$ cat src/rtl/id_field_stage_pkg.sv
// Shared definitions for the decode field stage: destination-select codes
// and the bit positions of the fixed 32-bit instruction fields.
package id_field_stage_pkg;

    typedef enum logic [1:0] {
        DST_RD   = 2'd0,
        DST_RT   = 2'd1,
        DST_LINK = 2'd2,
        DST_NONE = 2'd3
    } dst_sel_e;

    localparam int INSTR_W     = 32;
    localparam int LINK_OFFSET = 8;

    localparam int OPC_HI  = 31;
    localparam int OPC_LO  = 26;
    localparam int RS_HI   = 25;
    localparam int RS_LO   = 21;
    localparam int RT_HI   = 20;
    localparam int RT_LO   = 16;
    localparam int RD_HI   = 15;
    localparam int RD_LO   = 11;
    localparam int IMM_HI  = 15;
    localparam int IMM_LO  = 0;
    localparam int FUNC_HI = 5;
    localparam int FUNC_LO = 0;
    localparam int JIDX_HI = 25;
    localparam int JIDX_LO = 0;

endpackage

$ cat src/rtl/id_field_split.sv
// Combinational slicing of an instruction word into decode fields plus
// destination-register selection; all outputs are zero when not valid.
module id_field_split
    import id_field_stage_pkg::*;
#(
    parameter int REG_W    = 5,
    parameter int LINK_REG = 31
) (
    input  logic               valid,
    input  logic [INSTR_W-1:0] instr,
    input  logic [1:0]         dst_sel,
    output logic [5:0]         opcode,
    output logic [REG_W-1:0]   rs,
    output logic [REG_W-1:0]   rt,
    output logic [REG_W-1:0]   dst,
    output logic [15:0]        imm,
    output logic [5:0]         func,
    output logic [25:0]        jidx
);

    always_comb begin
        opcode = '0;
        rs     = '0;
        rt     = '0;
        dst    = '0;
        imm    = '0;
        func   = '0;
        jidx   = '0;
        if (valid) begin
            opcode = instr[OPC_HI:OPC_LO];
            // Register fields are always 5 bits wide in the word; fit them to REG_W.
            rs     = REG_W'(instr[RS_HI:RS_LO]);
            rt     = REG_W'(instr[RT_HI:RT_LO]);
            imm    = instr[IMM_HI:IMM_LO];
            func   = instr[FUNC_HI:FUNC_LO];
            jidx   = instr[JIDX_HI:JIDX_LO];
            case (dst_sel)
                DST_RD:   dst = REG_W'(instr[RD_HI:RD_LO]);
                DST_RT:   dst = REG_W'(instr[RT_HI:RT_LO]);
                DST_LINK: dst = REG_W'(LINK_REG);
                default:  dst = '0;
            endcase
        end
    end

endmodule

$ cat src/rtl/id_field_stage.sv
// Two-entry (head + skid) decode stage: in_ready depends only on skid
// occupancy, the head entry feeds the field splitter, flush drops are counted.
module id_field_stage
    import id_field_stage_pkg::*;
#(
    parameter int PC_W     = 32,
    parameter int REG_W    = 5,
    parameter int LINK_REG = 31,
    parameter int CNT_W    = 16
) (
    input  logic               clk,
    input  logic               reset,
    input  logic               in_valid,
    output logic               in_ready,
    input  logic [INSTR_W-1:0] in_instr,
    input  logic [PC_W-1:0]    in_pc,
    input  logic [1:0]         in_dst_sel,
    input  logic               flush,
    output logic               out_valid,
    input  logic               out_ready,
    output logic [5:0]         out_opcode,
    output logic [REG_W-1:0]   out_rs,
    output logic [REG_W-1:0]   out_rt,
    output logic [REG_W-1:0]   out_dst,
    output logic [15:0]        out_imm,
    output logic [5:0]         out_func,
    output logic [25:0]        out_jidx,
    output logic [PC_W-1:0]    out_pc,
    output logic [PC_W-1:0]    out_link_pc,
    output logic [CNT_W-1:0]   drop_cnt
);

    logic               head_valid, skid_valid;
    logic [INSTR_W-1:0] head_instr, skid_instr;
    logic [PC_W-1:0]    head_pc, skid_pc;
    logic [1:0]         head_sel, skid_sel;

    logic               accept, pop;
    logic [1:0]         held;
    logic [CNT_W:0]     drop_sum;

    assign in_ready  = ~skid_valid;
    assign out_valid = head_valid;
    assign accept    = in_valid & ~skid_valid & ~flush;
    assign pop       = head_valid & out_ready;
    assign held      = {1'b0, head_valid} + {1'b0, skid_valid};
    assign drop_sum  = {1'b0, drop_cnt} + (CNT_W+1)'(held);

    always_ff @(posedge clk) begin
        if (!reset) begin
            head_valid <= 1'b0;
            skid_valid <= 1'b0;
            head_instr <= '0;
            skid_instr <= '0;
            head_pc    <= '0;
            skid_pc    <= '0;
            head_sel   <= '0;
            skid_sel   <= '0;
            drop_cnt   <= '0;
        end else if (flush) begin
            head_valid <= 1'b0;
            skid_valid <= 1'b0;
            drop_cnt   <= drop_sum[CNT_W] ? '1 : drop_sum[CNT_W-1:0];
        end else if (pop && skid_valid) begin
            // in_ready is low here, so no new entry competes for the skid slot.
            head_instr <= skid_instr;
            head_pc    <= skid_pc;
            head_sel   <= skid_sel;
            skid_valid <= 1'b0;
        end else if (accept && (!head_valid || pop)) begin
            head_instr <= in_instr;
            head_pc    <= in_pc;
            head_sel   <= in_dst_sel;
            head_valid <= 1'b1;
        end else if (accept) begin
            skid_instr <= in_instr;
            skid_pc    <= in_pc;
            skid_sel   <= in_dst_sel;
            skid_valid <= 1'b1;
        end else if (pop) begin
            head_valid <= 1'b0;
        end
    end

    id_field_split #(
        .REG_W    (REG_W),
        .LINK_REG (LINK_REG)
    ) u_split (
        .valid   (head_valid),
        .instr   (head_instr),
        .dst_sel (head_sel),
        .opcode  (out_opcode),
        .rs      (out_rs),
        .rt      (out_rt),
        .dst     (out_dst),
        .imm     (out_imm),
        .func    (out_func),
        .jidx    (out_jidx)
    );

    assign out_pc      = head_valid ? head_pc : '0;
    assign out_link_pc = head_valid ? head_pc + PC_W'(LINK_OFFSET) : '0;

endmodule

$ cat config.mk
export PLATFORM = ihp-sg13g2
export DESIGN_NAME = id_field_stage
export DESIGN_NICKNAME = d
export VERILOG_FILES = /design/src/rtl/id_field_stage_pkg.sv /design/src/rtl/id_field_split.sv /design/src/rtl/id_field_stage.sv
export SDC_FILE = /design/constraint.sdc
export NUM_CORES = 1
export LEC_CHECK = 0
export ABC_AREA = 1
export BUFFER_PORTS_ARGS = -buffer_cell sg13g2_buf_2
export CAP_MARGIN = 25
export CORE_ASPECT_RATIO = 0.8
export CORE_MARGIN = 30
export CORE_UTILIZATION = 55
export DETAILED_ROUTE_END_ITERATION = 8
export HOLD_SLACK_MARGIN = 0.15
export PLACE_DENSITY = 0.86
export SLEW_MARGIN = 20
export SYNTH_ARGS = -nofsm -noshare
export SYNTH_HDL_FRONTEND = slang
export SYNTH_SLANG_ARGS = --single-unit
$ cat constraint.sdc
create_clock -name clk -period 2.5 [get_ports clk]
set_input_delay 0.375 -clock clk [delete_from_list [all_inputs] [get_ports clk]]
set_output_delay 0.375 -clock clk [all_outputs]
set_load 0.05 [all_outputs]
## After elaboration in Yosys (flattened, before gate mapping)

Cells that the tools add are included.

| word-level totals | value |
|---|---|
| bits in registers | 150 |
| input bits | 71 |
| output and inout port bits | 151 |
| word-level logic and storage cells | 56 |

| operators by class | value |
|---|---|
| add/sub/neg operators | 3 |
| equal/unequal tests | 3 |
| multiplexer cells | 20 |
| bitwise logic cells | 8 |
| reduce and logical (&&, ||, !) cells | 13 |

Operator list:

| kind | number |
|---|---|
| $mux W32 | 6 |
| $add A32 B4 Y32 const B | 1 |
| $mux W16 | 2 |
| $mux W26 | 1 |
| $add A16 B2 Y17 | 1 |
| $mux W5 | 3 |
| $pmux W5 S3 | 1 |
| $mux W6 | 2 |
| $not A1 Y1 | 5 |
| $mux W2 | 2 |
| $reduce_and A2 Y1 | 2 |
| $reduce_and A4 Y1 | 1 |
| $reduce_bool A2 Y1 | 2 |
| $and A1 B1 Y1 | 3 |
| $mux W1 | 3 |
| $reduce_and A3 Y1 | 1 |
| $reduce_or A3 Y1 | 1 |
| $add A1 B1 Y2 | 1 |
| $eq A2 B1 Y1 const B | 1 |
| $eq A2 B2 Y1 const B | 1 |
| $logic_and A1 B1 Y1 | 2 |
| $logic_not A2 Y1 | 1 |
| $ne A2 B1 Y1 const B | 1 |
| $reduce_or A2 Y1 | 1 |
| other kinds (2) | 2 |

## Logic depth before layout (Yosys ltp)

Gate-level depths: netlist (run 1).

| logic depth | value |
|---|---|
| word-level depth | 6 |
| gate-level depth with buffers | 17 |
| depth with buffers taken out | 15 |

## Hierarchy

Synthesis (run 1) repeated with hierarchy kept, for this count alone.

| unflattened totals | value |
|---|---|
| cell total of the unflattened synthesis | 1079 |
| area, all modules | 14801.8 um^2 |

Modules (own cells, without submodules):

| module | instances | cells each | area each (um^2) | seq. area each (um^2) |
|---|---|---|---|---|
| id_field_stage | 1 | 947 | 13791.2 | 7348.3 |
| id_field_split | 1 | 132 | 1010.6 | 0.0 |

## Worst setup path before layout (run 1)

Ideal clock, no wire load.

| path | value |
|---|---|
| kind | reg2out |
| start point | register head_pc[3] |
| end point | output port out_link_pc[27] |
| arrival | 2050 ps |
| required time | 2125 ps |
| setup slack | 75 ps |
| cell stages (with the launch flop) | 15 |
| path buffers | 2 |
| cell sequence | dfrbpq_1 -> buf_8 -> nand2_2 -> nor3_2 -> nand4_1 -> buf_4 -> nor3_2 -> nand4_1 -> nor3_2 -> nand4_1 -> nor2_1 -> nand2_1 -> nor2b_1 -> nor2_1 -> nor3_1 |

| between the ends | value |
|---|---|
| longest elaborated chain between the ends | 2 |

Ends and longest elaborated chain:

| item | RTL line | text |
|---|---|---|
| start, declared | id_field_stage.sv:35 | `logic [PC_W-1:0] head_pc, skid_pc;` |
| start signal, assigned | id_field_stage.sv:67 | `head_pc <= skid_pc;` |
| start signal, assigned | id_field_stage.sv:72 | `head_pc <= in_pc;` |
| $add A32 B4 Y32 | id_field_stage.sv:102 | `assign out_link_pc = head_valid ? head_pc + PC_W'(LINK_OFFSET) : '0;` |
| $mux W32 | id_field_stage.sv:102 |  |
| end, declared | id_field_stage.sv:29 | `output logic [PC_W-1:0] out_link_pc,` |

No other way between the ends.

## Worst setup path after layout (run 1)

| path | value |
|---|---|
| start point | register head_pc[4] |
| end point | output port out_link_pc[31] |

The elaborated chain is that of the path after synthesis.

==> results of run 1 <==
==> synthesized netlist by cell type <==
| cell | number | area share |
|---|---|---|
| a22oi_1 | 1 | 0.00074 |
| nor2_1 | 95 | 0.047 |
| xnor2_1 | 6 | 0.0059 |
| nand2_2 | 2 | 0.0015 |
| a21oi_1 | 220 | 0.14 |
| nand3_1 | 8 | 0.0049 |
| dfrbpq_1 | 150 | 0.50 |
| nand4_1 | 5 | 0.0037 |
| tiehi | 1 | 0.00049 |
| buf_2 | 1 | 0.00062 |
| nand2b_2 | 1 | 0.00099 |
| buf_1 | 106 | 0.052 |
| nor2_2 | 1 | 0.00074 |
| o21ai_1 | 143 | 0.088 |
| nor3_1 | 28 | 0.017 |
| nor2b_1 | 16 | 0.0099 |
| nor2b_2 | 1 | 0.00086 |
| buf_8 | 2 | 0.0032 |
| nand2_1 | 93 | 0.046 |
| a221oi_1 | 4 | 0.0039 |
| or2_1 | 2 | 0.0012 |
| xor2_1 | 3 | 0.0030 |
| and2_1 | 1 | 0.00062 |
| nor3_2 | 4 | 0.0044 |
| inv_1 | 175 | 0.065 |
| nand2b_1 | 3 | 0.0019 |
| buf_4 | 1 | 0.00099 |
==> placed cells by master (no fill, tap or decap), types with 3 or more instances in the layout <==
cell type,instances
xnor2_1,6
buf_16,16
nand4_1,5
nand2b_1,3
tiehi,150
buf_8,44
nand2_1,92
nor3_1,21
xor2_1,3
nor2b_2,3
a21oi_1,219
dfrbpq_2,4
nand3_1,8
inv_1,184
nor3_2,11
nor2_2,5
buf_2,214
buf_1,120
nand2_2,3
nor2_1,91
nor2b_1,14
dfrbpq_1,146
o21ai_1,143
a221oi_1,4
==> how the worst max path moves through the flow <==
stage                                 start               to  slack (ns)  depth (start not counted)
global route        head_pc[4]$_SDFFE_PN0P_  out_link_pc[31]       -0.27                         15
floorplan           head_pc[3]$_SDFFE_PN0P_  out_link_pc[27]        0.08                         14
CTS                 head_pc[3]$_SDFFE_PN0P_  out_link_pc[31]       -0.09                         14
finish              head_pc[4]$_SDFFE_PN0P_  out_link_pc[31]       -0.10                         15
global placement    head_pc[3]$_SDFFE_PN0P_  out_link_pc[31]        0.17                         12
detailed placement  head_pc[3]$_SDFFE_PN0P_  out_link_pc[31]        0.09                         12
==> metal layers <==
metal	up-vias	part of all wire	GRT usage
Metal3	229	0.41	0.140
Metal4	0	0.035	0.00166
Metal1	4284	-	-
Metal5	-	0	0
Metal2	3666	0.55	0.240
==> sequential cells by signal (all words and copies together) (netlist names) <==
signal,flops
skid_valid,1
head_sel,2
out_valid,1
head_pc,32
skid_sel,2
skid_pc,32
drop_cnt,16
skid_instr,32
head_instr,32
==> power by group <==
group | switching (mW) | total [mW] | internal (mW)
combinational | 0.191 | 0.289 | 0.0980
clock | 0.824 | 2.73 | 1.91
sequential | 0.0340 | 3.36 | 3.33
total | 1.05 | 6.38 | 5.33
==> per-stage QoR <==
step / area (um^2) / hold slack (ns) / worst slack, ns
2_1_floorplan: 15800 / 0.267 / 0.0751
3_3_place_gp: 17700 / 0.276 / 0.175
5_1_grt: 19700 / 0.165 / -0.267
6_report: 19700 / 0.190 / -0.103
4_1_cts: 19600 / 0.172 / -0.0884
3_5_place_dp: 17700 / 0.282 / 0.0914
==> layout make-up <==
type                            count  area, um^2
Timing Repair Buffer              347        3100
Clock inverter                     10        54.4
Sequential cell                   150        7360
Multi-Input combinational cell    637        5640
Fill cell                        1191        6500
Inverter                          175         954
Tie cell                          150        1090
Clock buffer                       49        1500
==> timing repair <==
item	4_1_cts	5_1_grt
pin swaps	9	11
gates resized for setup	30	15
setup endpoints to repair	9	15
setup buffers	18	9
endpoints found under the hold margin	0	0
==> worst register-to-register path, delay by kind of cell (launching register included) <==
family | cells | stage delay (ns)
AOI/OAI and AO/OA | 2 | 0.29
DFF | 1 | 0.20
and+or+nand+nor | 10 | 1.22
buffers and inverters | 3 | 0.40
==> cells by family after synthesis <==
logic type	share of synthesized area
AO/OA/AOI/OAI	0.229
buffers and inverters	0.122
AND/OR/NAND/NOR	0.141
flip-flops	0.500
XOR/XNOR	0.00888
other	0.000493
==> impl_metrics.csv, run 1 <==
group,metric,value,unit
grt,grt_pass1_vias,7921,
drt,drtAntennaViolNets,0,
worst_setup_path,crit_required,2.12,ns
floorplan,fp.dieH,206,um
yosys,ys_ff_latch,150,
placement,place.gp.congestion,0.577,
drt,vias_per_cell,5.39,
drt,wl_metal4,1.26,mm
drt,drt_iter0_drc,427,
worst_setup_path,worstPathMaxFanout,5,
run_status,failed_checks,"fanout limit, setup timing",
run_status,outcome,"finished with violations",
worst_setup_path,crit_family,"simple AND/OR/NAND/NOR gates",
worst_setup_path,cp_common_cell,"nor3_2",
timing,fin_tns_setup,-0.437,ns
floorplan,io_pins,222,
timing,slew_headroom,0.912,
floorplan,core_area,26200,um^2
worst_setup_path,worstSetupPathType,"register to output port",
yosys,yosysWarnings,1,
timing,drv_slew,0,
drt,route.vias.total,8179,
clock_network,tritoncts,"built",
power,ir_drop,6010,uV
finish,antenna_cells,0,
clock_network,cts-root-buf,"buf_8",
floorplan,start_util,0.561,
power,powerDensity,324,nW/um^2
drt,dr.pass1.iters,5,
floorplan,taps,0,
floorplan,die_w,243,um
placement,port_buffers,221,
yosys,ys_seq_area_frac,0.500,
grt,grt_usage,0.0928,
yosys,synth_cell_types,27,
grt,grt_pass1_wl,53.8,mm
clock_network,cts_sinks,150,
yosys,synthCells,1073,
finish,layout.cells.non_filler,1518,
finish,layout.nets,1581,
clock_network,clkLatencyLatePin,0.37,ns
yosys,syn_avg_cell_area,13.7,um^2
worst_setup_path,critPathCaptureType,"output port",
hold_path,min_path_cells,3,
drt,drcViolationCount,0,
worst_setup_path,start_kind,"register",
finish,drive_gt1_frac,0.201,
timing,max_freq,384,MHz
worst_setup_path,cpMaxStageDelayCell,"dfrbpq_2",
timing,finalHoldViolCount,0,
worst_setup_path,path_buf_inv,4,
worst_setup_path,r2r-end,"drop_cnt[1]$_SDFFE_PN0P_",
drt,wirelength,36.3,mm
floorplan,die_area,50100,um^2
timing,grt_setup_unrepaired,"yes",
timing,setup_viol,6,
worst_setup_path,rr_startpoint,"out_valid$_SDFFE_PP0P_",
placement,dp_cells,1439,
worst_setup_path,path_cells,"nand2_2 > nor3_2 > nand4_1 > buf_2 > nor3_2 > nand4_1 > buf_2 > nor3_2 > nand4_1 > buf_2 > nor3_2 > nand3_1 > nand2b_2 > nor2b_2 > buf_8",
drt,routedWlPerCell,23.9,um
clock_network,hold_buffers,0,
clock_network,ctsHtreeMaxLevel,5,
grt,grt_max_degree,17,
hold_path,hp-start,"in_pc[31]",
timing,tightest_slew,0.221,ns
finish,syn2layout_area_growth,33.9,%
drt,wl_metal3,14.9,mm
run,cap_viol_max_count,0,
power,p_leak,538,nW
hold_path,holdPathEnd,"skid_pc[31]$_SDFFE_PN0P_",
worst_setup_path,worst_path_largest_cell_delay,0.19,ns
floorplan,rows,38,
worst_setup_path,r2r_slack,0.26,ns
clock_network,cts.clk_slew.worst_paths,0.02,ns
power,power.total,6.38,mW
grt,grt-ovfl-total,0,
worst_setup_path,rr_worst_depth,15,
grt,antenna_found_initial,0,
finish,fin_util,0.752,
timing,period_share,1.04,
clock_network,cts_max_path_buffers,3,
drt,wl_metal2,20.1,mm
clock_network,cts_buffers,49,
placement,dp_hpwl,28.4,mm
timing,min_period,2.60,ns
hold_path,holdCritPathClass,"input pin to register",
worst_setup_path,worstPathArrival,2.23,ns
timing,fin_skew,0.00582,ns
timing,drv_fanout,1,
yosys,syn_area,14700,um^2
timing,final.setup.worst_slack,-0.103,ns
No activity file was read; power rests on OpenSTA's default activity.
==> inputs of run 2 (changes only) <==
GPL_TIMING_DRIVEN = 0   (was not set)
==> run 2 against run 1 <==
  * The run still ends with fanout limit, setup timing unresolved
  * Via count grew 7.0%
  * Die area is the same
  * Critical path depth up 2
  * Final cell count rose by 5.1%
  * Total power up 0.88%
  * Critical endpoint is now out_link_pc[27]
  * Highest routed layer is now Metal5
==> impl_metrics.csv, run 2 (synthesis results as in run 1) <==
group,metric,value,unit
drt,wl_metal3,18.5,mm
clock_network,cts_sinks,150,
timing,fin_skew,0.00486,ns
drt,drt_iter0_drc,653,
clock_network,cts.clk_slew.worst_paths,0.03,ns
power,powerDensity,318,nW/um^2
power,ir_drop,8480,uV
power,p_clk_frac,0.429,
clock_network,ctsHtreeMaxLevel,5,
timing,period_share,1.03,
timing,slew_headroom,0.896,
floorplan,start_util,0.561,
drt,wl_metal2,22.3,mm
timing,max_freq,388,MHz
run_status,failed_checks,"fanout limit, setup timing",
timing,drv_fanout,1,
placement,place.gp.congestion,0.579,
grt,grt_pass1_vias,8711,
finish,drive_gt1_frac,0.198,
finish,fillers,1139,
grt,grt_pass1_wl,63.1,mm
hold_path,hp-start,"in_instr[0]",
placement,port_buffers,219,
clock_network,tritoncts,"built",
floorplan,rows,38,
timing,drv_slew,0,
finish,layout.nets,1658,
worst_setup_path,critPathCaptureType,"output port",
drt,routedWlPerCell,27.0,um
floorplan,core_area,26200,um^2
worst_setup_path,crit_family,"simple AND/OR/NAND/NOR gates",
timing,min_period,2.57,ns
drt,vias_per_cell,5.49,
power,sw_frac_of_total,0.170,
timing,final.setup.worst_slack,-0.0748,ns
timing,grt_setup_unrepaired,"yes",
timing,setup_viol,5,
power,p_switching,1.10,mW
placement,place_ws,-0.104,ns
worst_setup_path,cp_common_cell,"nor3_2",
worst_setup_path,cpMaxStageDelayCell,"dfrbpq_2",
worst_setup_path,worstPathMaxFanout,3,
worst_setup_path,worst_path_largest_cell_delay,0.19,ns
timing,finalHoldViolCount,0,
run,cap_viol_max_count,0,
finish,antenna_cells,0,
finish,final_cell_mix,"a21oi_1, buf_2, buf_1",
drt,route.vias.total,8749,
finish,syn2layout_area_growth,37.8,%
finish,final_common_cell,"a21oi_1",
placement,dpl-instance-area,18300,um^2
timing,tightest_slew,0.261,ns
worst_setup_path,crit_required,2.12,ns
drt,wl_metal4,2.19,mm
drt,drcViolationCount,0,
clock_network,clkLatencyLatePin,0.37,ns
worst_setup_path,start_kind,"register",
power,p_int,5.34,mW
floorplan,taps,0,
power,power_frac_comb,0.049,
hold_path,holdCritPathClass,"input pin to register",
worst_setup_path,critPathLaunch,"head_pc[4]$_SDFFE_PN0P_",
clock_network,cts_max_path_buffers,3,
floorplan,die_w,243,um
power,seq_power_share,0.522,
floorplan,io_pins,222,
grt,grt-ovfl-total,0,
worst_setup_path,worstSetupPathType,"register to output port",
worst_setup_path,worstPathArrival,2.20,ns
floorplan,die_area,50100,um^2
finish,multi_input_comb_area,5650,um^2
floorplan,fp.dieH,206,um
placement,dp_hpwl,33.6,mm
grt,grt_usage,0.111,
clock_network,cts_buffers,49,
grt,antenna_found_initial,0,
run_status,outcome,"finished with violations",
power,p_leak,510,nW
finish,seq_area,7360,um^2
drt,dr.pass1.iters,5,
drt,wirelength,43.0,mm
finish,fin_area,20300,um^2
worst_setup_path,path_buf_inv,5,
worst_setup_path,path_cells,"nand2_2 > nor3_2 > nand4_1 > buf_4 > nor3_2 > nand4_1 > buf_2 > nor3_2 > nand4_1 > buf_2 > buf_2 > nor2_2 > nand2_2 > nor2b_2 > nor2_2 > nor3_2 > buf_8",
drt,drtAntennaViolNets,0,
worst_setup_path,rr_startpoint,"out_valid$_SDFFE_PP0P_",
grt,grt_max_degree,17,
clock_network,cts-root-buf,"buf_8",
[run 2: routing by layer]
metal,vias up,GRT usage,share of wire
Metal5,-,0,0.00086
Metal1,4441,-,-
Metal3,331,0.174,0.43
Metal2,3973,0.276,0.52
Metal4,4,0.00515,0.051
[run 2: cell type report]
| cell class | instances | share of cell area |
|---|---|---|
| flip-flops and latches | 150 | 0.363 |
| multi-input cells | 637 | 0.279 |
| repair buffers | 315 | 0.140 |
| clock buffers | 49 | 0.0742 |
| tie cells | 150 | 0.0537 |
| inverters | 175 | 0.0476 |
| plain buffers | 109 | 0.0404 |
| clock inverters | 10 | 0.00268 |
[run 2: stage by stage]
stage / total power, mW / utilization / cells / TNS (ns) / hold slack (ns)
after floorplan: 3.56 / - / 1222 / 0 / 0.267
after global placement: 3.66 / 0.679 / 1441 / -0.00571 / 0.278
after detailed placement: 3.68 / 0.698 / 1511 / -1.27 / 0.281
after CTS: 6.42 / 0.770 / 1593 / -0.677 / 0.166
after global routing: 6.58 / 0.774 / 1595 / -1.14 / 0.166
final: 6.44 / 0.774 / 1595 / -0.192 / 0.188
[run 2: final timing paths]
check	end	slack, ns	cells past startpoint
setup reg to reg	head_instr[14]$_SDFFE_PN0P_	0.22	13
hold / removal	skid_instr[0]$_SDFFE_PN0P_	0.19	3
setup / recovery	out_link_pc[27]	-0.07	17
hold reg to reg	skid_sel[1]$_SDFFE_PN0P_	0.29	2
[run 2: repair_timing]
action | CTS | global route
hold buffers | 0 | 0
setup buffers | 24 | 5
gates resized for setup | 33 | 22
endpoints found under the setup margin | 10 | 62
pin swaps | 11 | 13
[run 2: worst reg2reg max path: stages (launching register included)]
cell and delay, ns:
dfrbpq_1 0.19, buf_8 0.10, inv_1 0.13, nor3_1 0.15, buf_2 0.19, o21ai_1 0.11
buf_1 0.10, buf_1 0.15, inv_2 0.14, buf_1 0.15, buf_2 0.19, buf_1 0.17
buf_1 0.24, a21oi_1 0.14
[run 2: power by group through the flow]
| stage | registers (mW) | clock network [mW] | logic, mW |
|---|---|---|---|
| 2_1_floorplan | 3.38 | 0 | 0.183 |
| 3_3_place_gp | 3.38 | 0 | 0.273 |
| 3_5_place_dp | 3.39 | 0 | 0.297 |
| 4_1_cts | 3.36 | 2.76 | 0.304 |
| 5_1_grt | 3.37 | 2.87 | 0.350 |
| 6_report | 3.36 | 2.76 | 0.318 |
==> inputs of run 3 (changes only) <==
==> constraint.sdc (replaced) <==
create_clock -name clk -period 2.5 [get_ports clk]
set_input_delay 0 -clock clk [delete_from_list [all_inputs] [get_ports clk]]
set_output_delay 0 -clock clk [all_outputs]
set_load 0.05 [all_outputs]
==> run 3 against run 2 <==
  * The run ends with fanout limit unresolved
  * Clock-buffer cell count did not move
  * Non-clock buffer count is 72 higher
  * Register-to-register slack got worse by 0.03 ns
  * Via count is 6.8% higher
  * Final area grew 5.4%
  * Sequential share of layout area down 1.9 points
  * Sequential power is essentially flat
  * Setup slack improved by 0.075 ns
  * Maximum frequency is 3.0% higher
  * Largest cell class unchanged
  * Highest routed layer unchanged
==> impl_metrics.csv, run 3 (synthesis results as in run 1) <==
group,metric,value,unit
power,p_leak,474,nW
drt,vias_per_cell,5.60,
floorplan,die_area,50100,um^2
worst_setup_path,critPathCaptureType,"output port",
clock_network,cts-root-buf,"buf_8",
timing,finalHoldViolCount,0,
finish,syn2layout_area_growth,45.2,%
drt,routedWlPerCell,27.3,um
grt,antenna_found_initial,0,
worst_setup_path,rr_startpoint,"out_valid$_SDFFE_PP0P_",
finish,seq_area,7350,um^2
worst_setup_path,start_kind,"register",
worst_setup_path,endpoint,"out_link_pc[30]",
grt,grt-ovfl-total,0,
finish,antenna_cells,0,
drt,drcViolationCount,0,
power,power_frac_comb,0.061,
finish,fin_util,0.815,
grt,grt_usage,0.117,
timing,max_freq,400,MHz
worst_setup_path,r2r-end,"head_instr[14]$_SDFFE_PN0P_",
timing,fin_skew,0.00594,ns
power,sw_frac_of_total,0.173,
worst_setup_path,worst_path_largest_cell_delay,0.21,ns
grt,grt_use_metal2,0.298,
worst_setup_path,worstPathArrival,2.50,ns
finish,final_common_cell,"a21oi_1",
grt,grt_pass1_wl,66.5,mm
finish,fillers,1026,
clock_network,clkLatencyLatePin,0.37,ns
finish,final_cell_mix,"a21oi_1, buf_2, buf_1",
timing,setup_viol,0,
clock_network,cts.clk_slew.worst_paths,0.03,ns
placement,place.gp.congestion,0.579,
power,power.total,6.53,mW
run_status,outcome,"finished with violations",
grt,grt_max_degree,17,
power,ir_drop,12300,uV
worst_setup_path,r2r_slack,0.19,ns
power,powerDensity,306,nW/um^2
floorplan,start_util,0.561,
drt,dr.pass1.iters,5,
placement,dp_hpwl,33.6,mm
worst_setup_path,worstSetupPathType,"register to output port",
hold_path,holdCritPathClass,"input pin to register",
clock_network,tritoncts,"built",
worst_setup_path,cp_common_cell,"nor3_2",
worst_setup_path,critPathLaunch,"head_pc[3]$_SDFFE_PN0P_",
worst_setup_path,path_cells,"buf_8 > nand2_2 > nor3_2 > nand4_1 > buf_4 > nor3_2 > nand4_1 > buf_2 > nor3_2 > nand4_1 > buf_1 > nor3_2 > nand3_1 > buf_1 > nand2_2 > nor2_2 > buf_8",
worst_setup_path,rr_worst_depth,13,
timing,grt_setup_unrepaired,"yes",
timing,fin_tns_setup,0,ns
placement,port_buffers,219,
drt,wirelength,45.5,mm
grt,grt_use_metal3,0.177,
timing,period_share,1.00,
floorplan,io_pins,222,
power,p_int,5.40,mW
power,p_switching,1.13,mW
grt,use_metal4,0.00759,
worst_setup_path,crit_required,2.50,ns
floorplan,taps,0,
floorplan,rows,38,
run,cap_viol_max_count,0,
clock_network,ctsHtreeMaxLevel,5,
timing,drv_fanout,1,
finish,layout.nets,1730,
timing,drv_slew,0,
power,p_clk_frac,0.425,
finish,drive_gt1_frac,0.175,
timing,holdWs,0.190,ns
grt,grt_busiest_layer,"Metal2",
run_status,failed_checks,"fanout limit",
timing,slew_headroom,0.887,
timing,min_period,2.50,ns
power,seq_power_share,0.515,
drt,drt_iter0_drc,697,
floorplan,core_area,26200,um^2
timing,tightest_slew,0.283,ns
clock_network,cts_buffers,49,
drt,route.vias.total,9343,
grt,grt_pass1_vias,9101,
worst_setup_path,worstPathMaxFanout,5,
floorplan,fp.dieH,206,um
finish,multi_input_comb_area,5580,um^2
drt,drtAntennaViolNets,0,
floorplan,die_w,243,um
clock_network,cts_sinks,150,
worst_setup_path,cpMaxStageDelayCell,"nand4_1",
clock_network,cts_max_path_buffers,3,
==> run 3: repair_timing <==
action	CTS	global route
hold buffers	81	0
hold endpoints to repair	145	0
endpoints found under the setup margin	4	55
setup buffers	4	12
gates resized for setup	0	16
pin swaps	2	8
==> run 3: layout make-up <==
type                            instances  share of cell area
Sequential cell                       150               0.344
Clock inverter                         10             0.00255
Tie cell                              150              0.0510
Inverter                              175              0.0447
Timing Repair Buffer                  386               0.187
Buffer                                110              0.0394
Multi-Input combinational cell        637               0.261
Clock buffer                           49              0.0704
==> run 3: worst min-delay path by stage <==
stage / from / to / slack, ns / depth (start not counted)
after CTS: in_pc[16] / skid_pc[16]$_SDFFE_PN0P_ / 0.17 / 4
after detailed placement: in_pc[16] / skid_pc[16]$_SDFFE_PN0P_ / 0.19 / 3
after global placement: in_instr[23] / skid_instr[23]$_SDFFE_PN0P_ / 0.18 / 3
after floorplan: in_instr[23] / skid_instr[23]$_SDFFE_PN0P_ / 0.11 / 2
after global routing: in_instr[17] / skid_instr[17]$_SDFFE_PN0P_ / 0.17 / 4
final: in_instr[17] / skid_instr[17]$_SDFFE_PN0P_ / 0.19 / 4
==> run 3: worst max-delay path: cells and delay by family, from the launching register on <==
kind,cells,cell delay [ns]
buf+inv,6,0.62
flops,1,0.18
simple gates,11,1.31
==> run 3: power groups by stage <==
stage | clock network, mW | logic (mW) | registers, mW
floorplan | 0 | 0.183 | 3.38
global placement | 0 | 0.273 | 3.38
detailed placement | 0 | 0.297 | 3.39
CTS | 2.76 | 0.379 | 3.36
global route | 2.88 | 0.430 | 3.36
finish | 2.77 | 0.397 | 3.36
==> run 3: per-stage QoR <==
stage,area (um^2),setup WS [ns],instances
floorplan,15800,0.450,1222
CTS,21200,0.00257,1655
finish,21400,0.000110,1667
detailed placement,18300,0.0854,1511
global route,21400,-0.114,1667
global placement,17800,0.369,1441
==> run 3: routing by layer <==
metal / wire length [um] / vias up
Metal4: 2970 / 4
Metal1: - / 4583
Metal5: 5 / -
Metal3: 19000 / 473
Metal2: 23500 / 4283
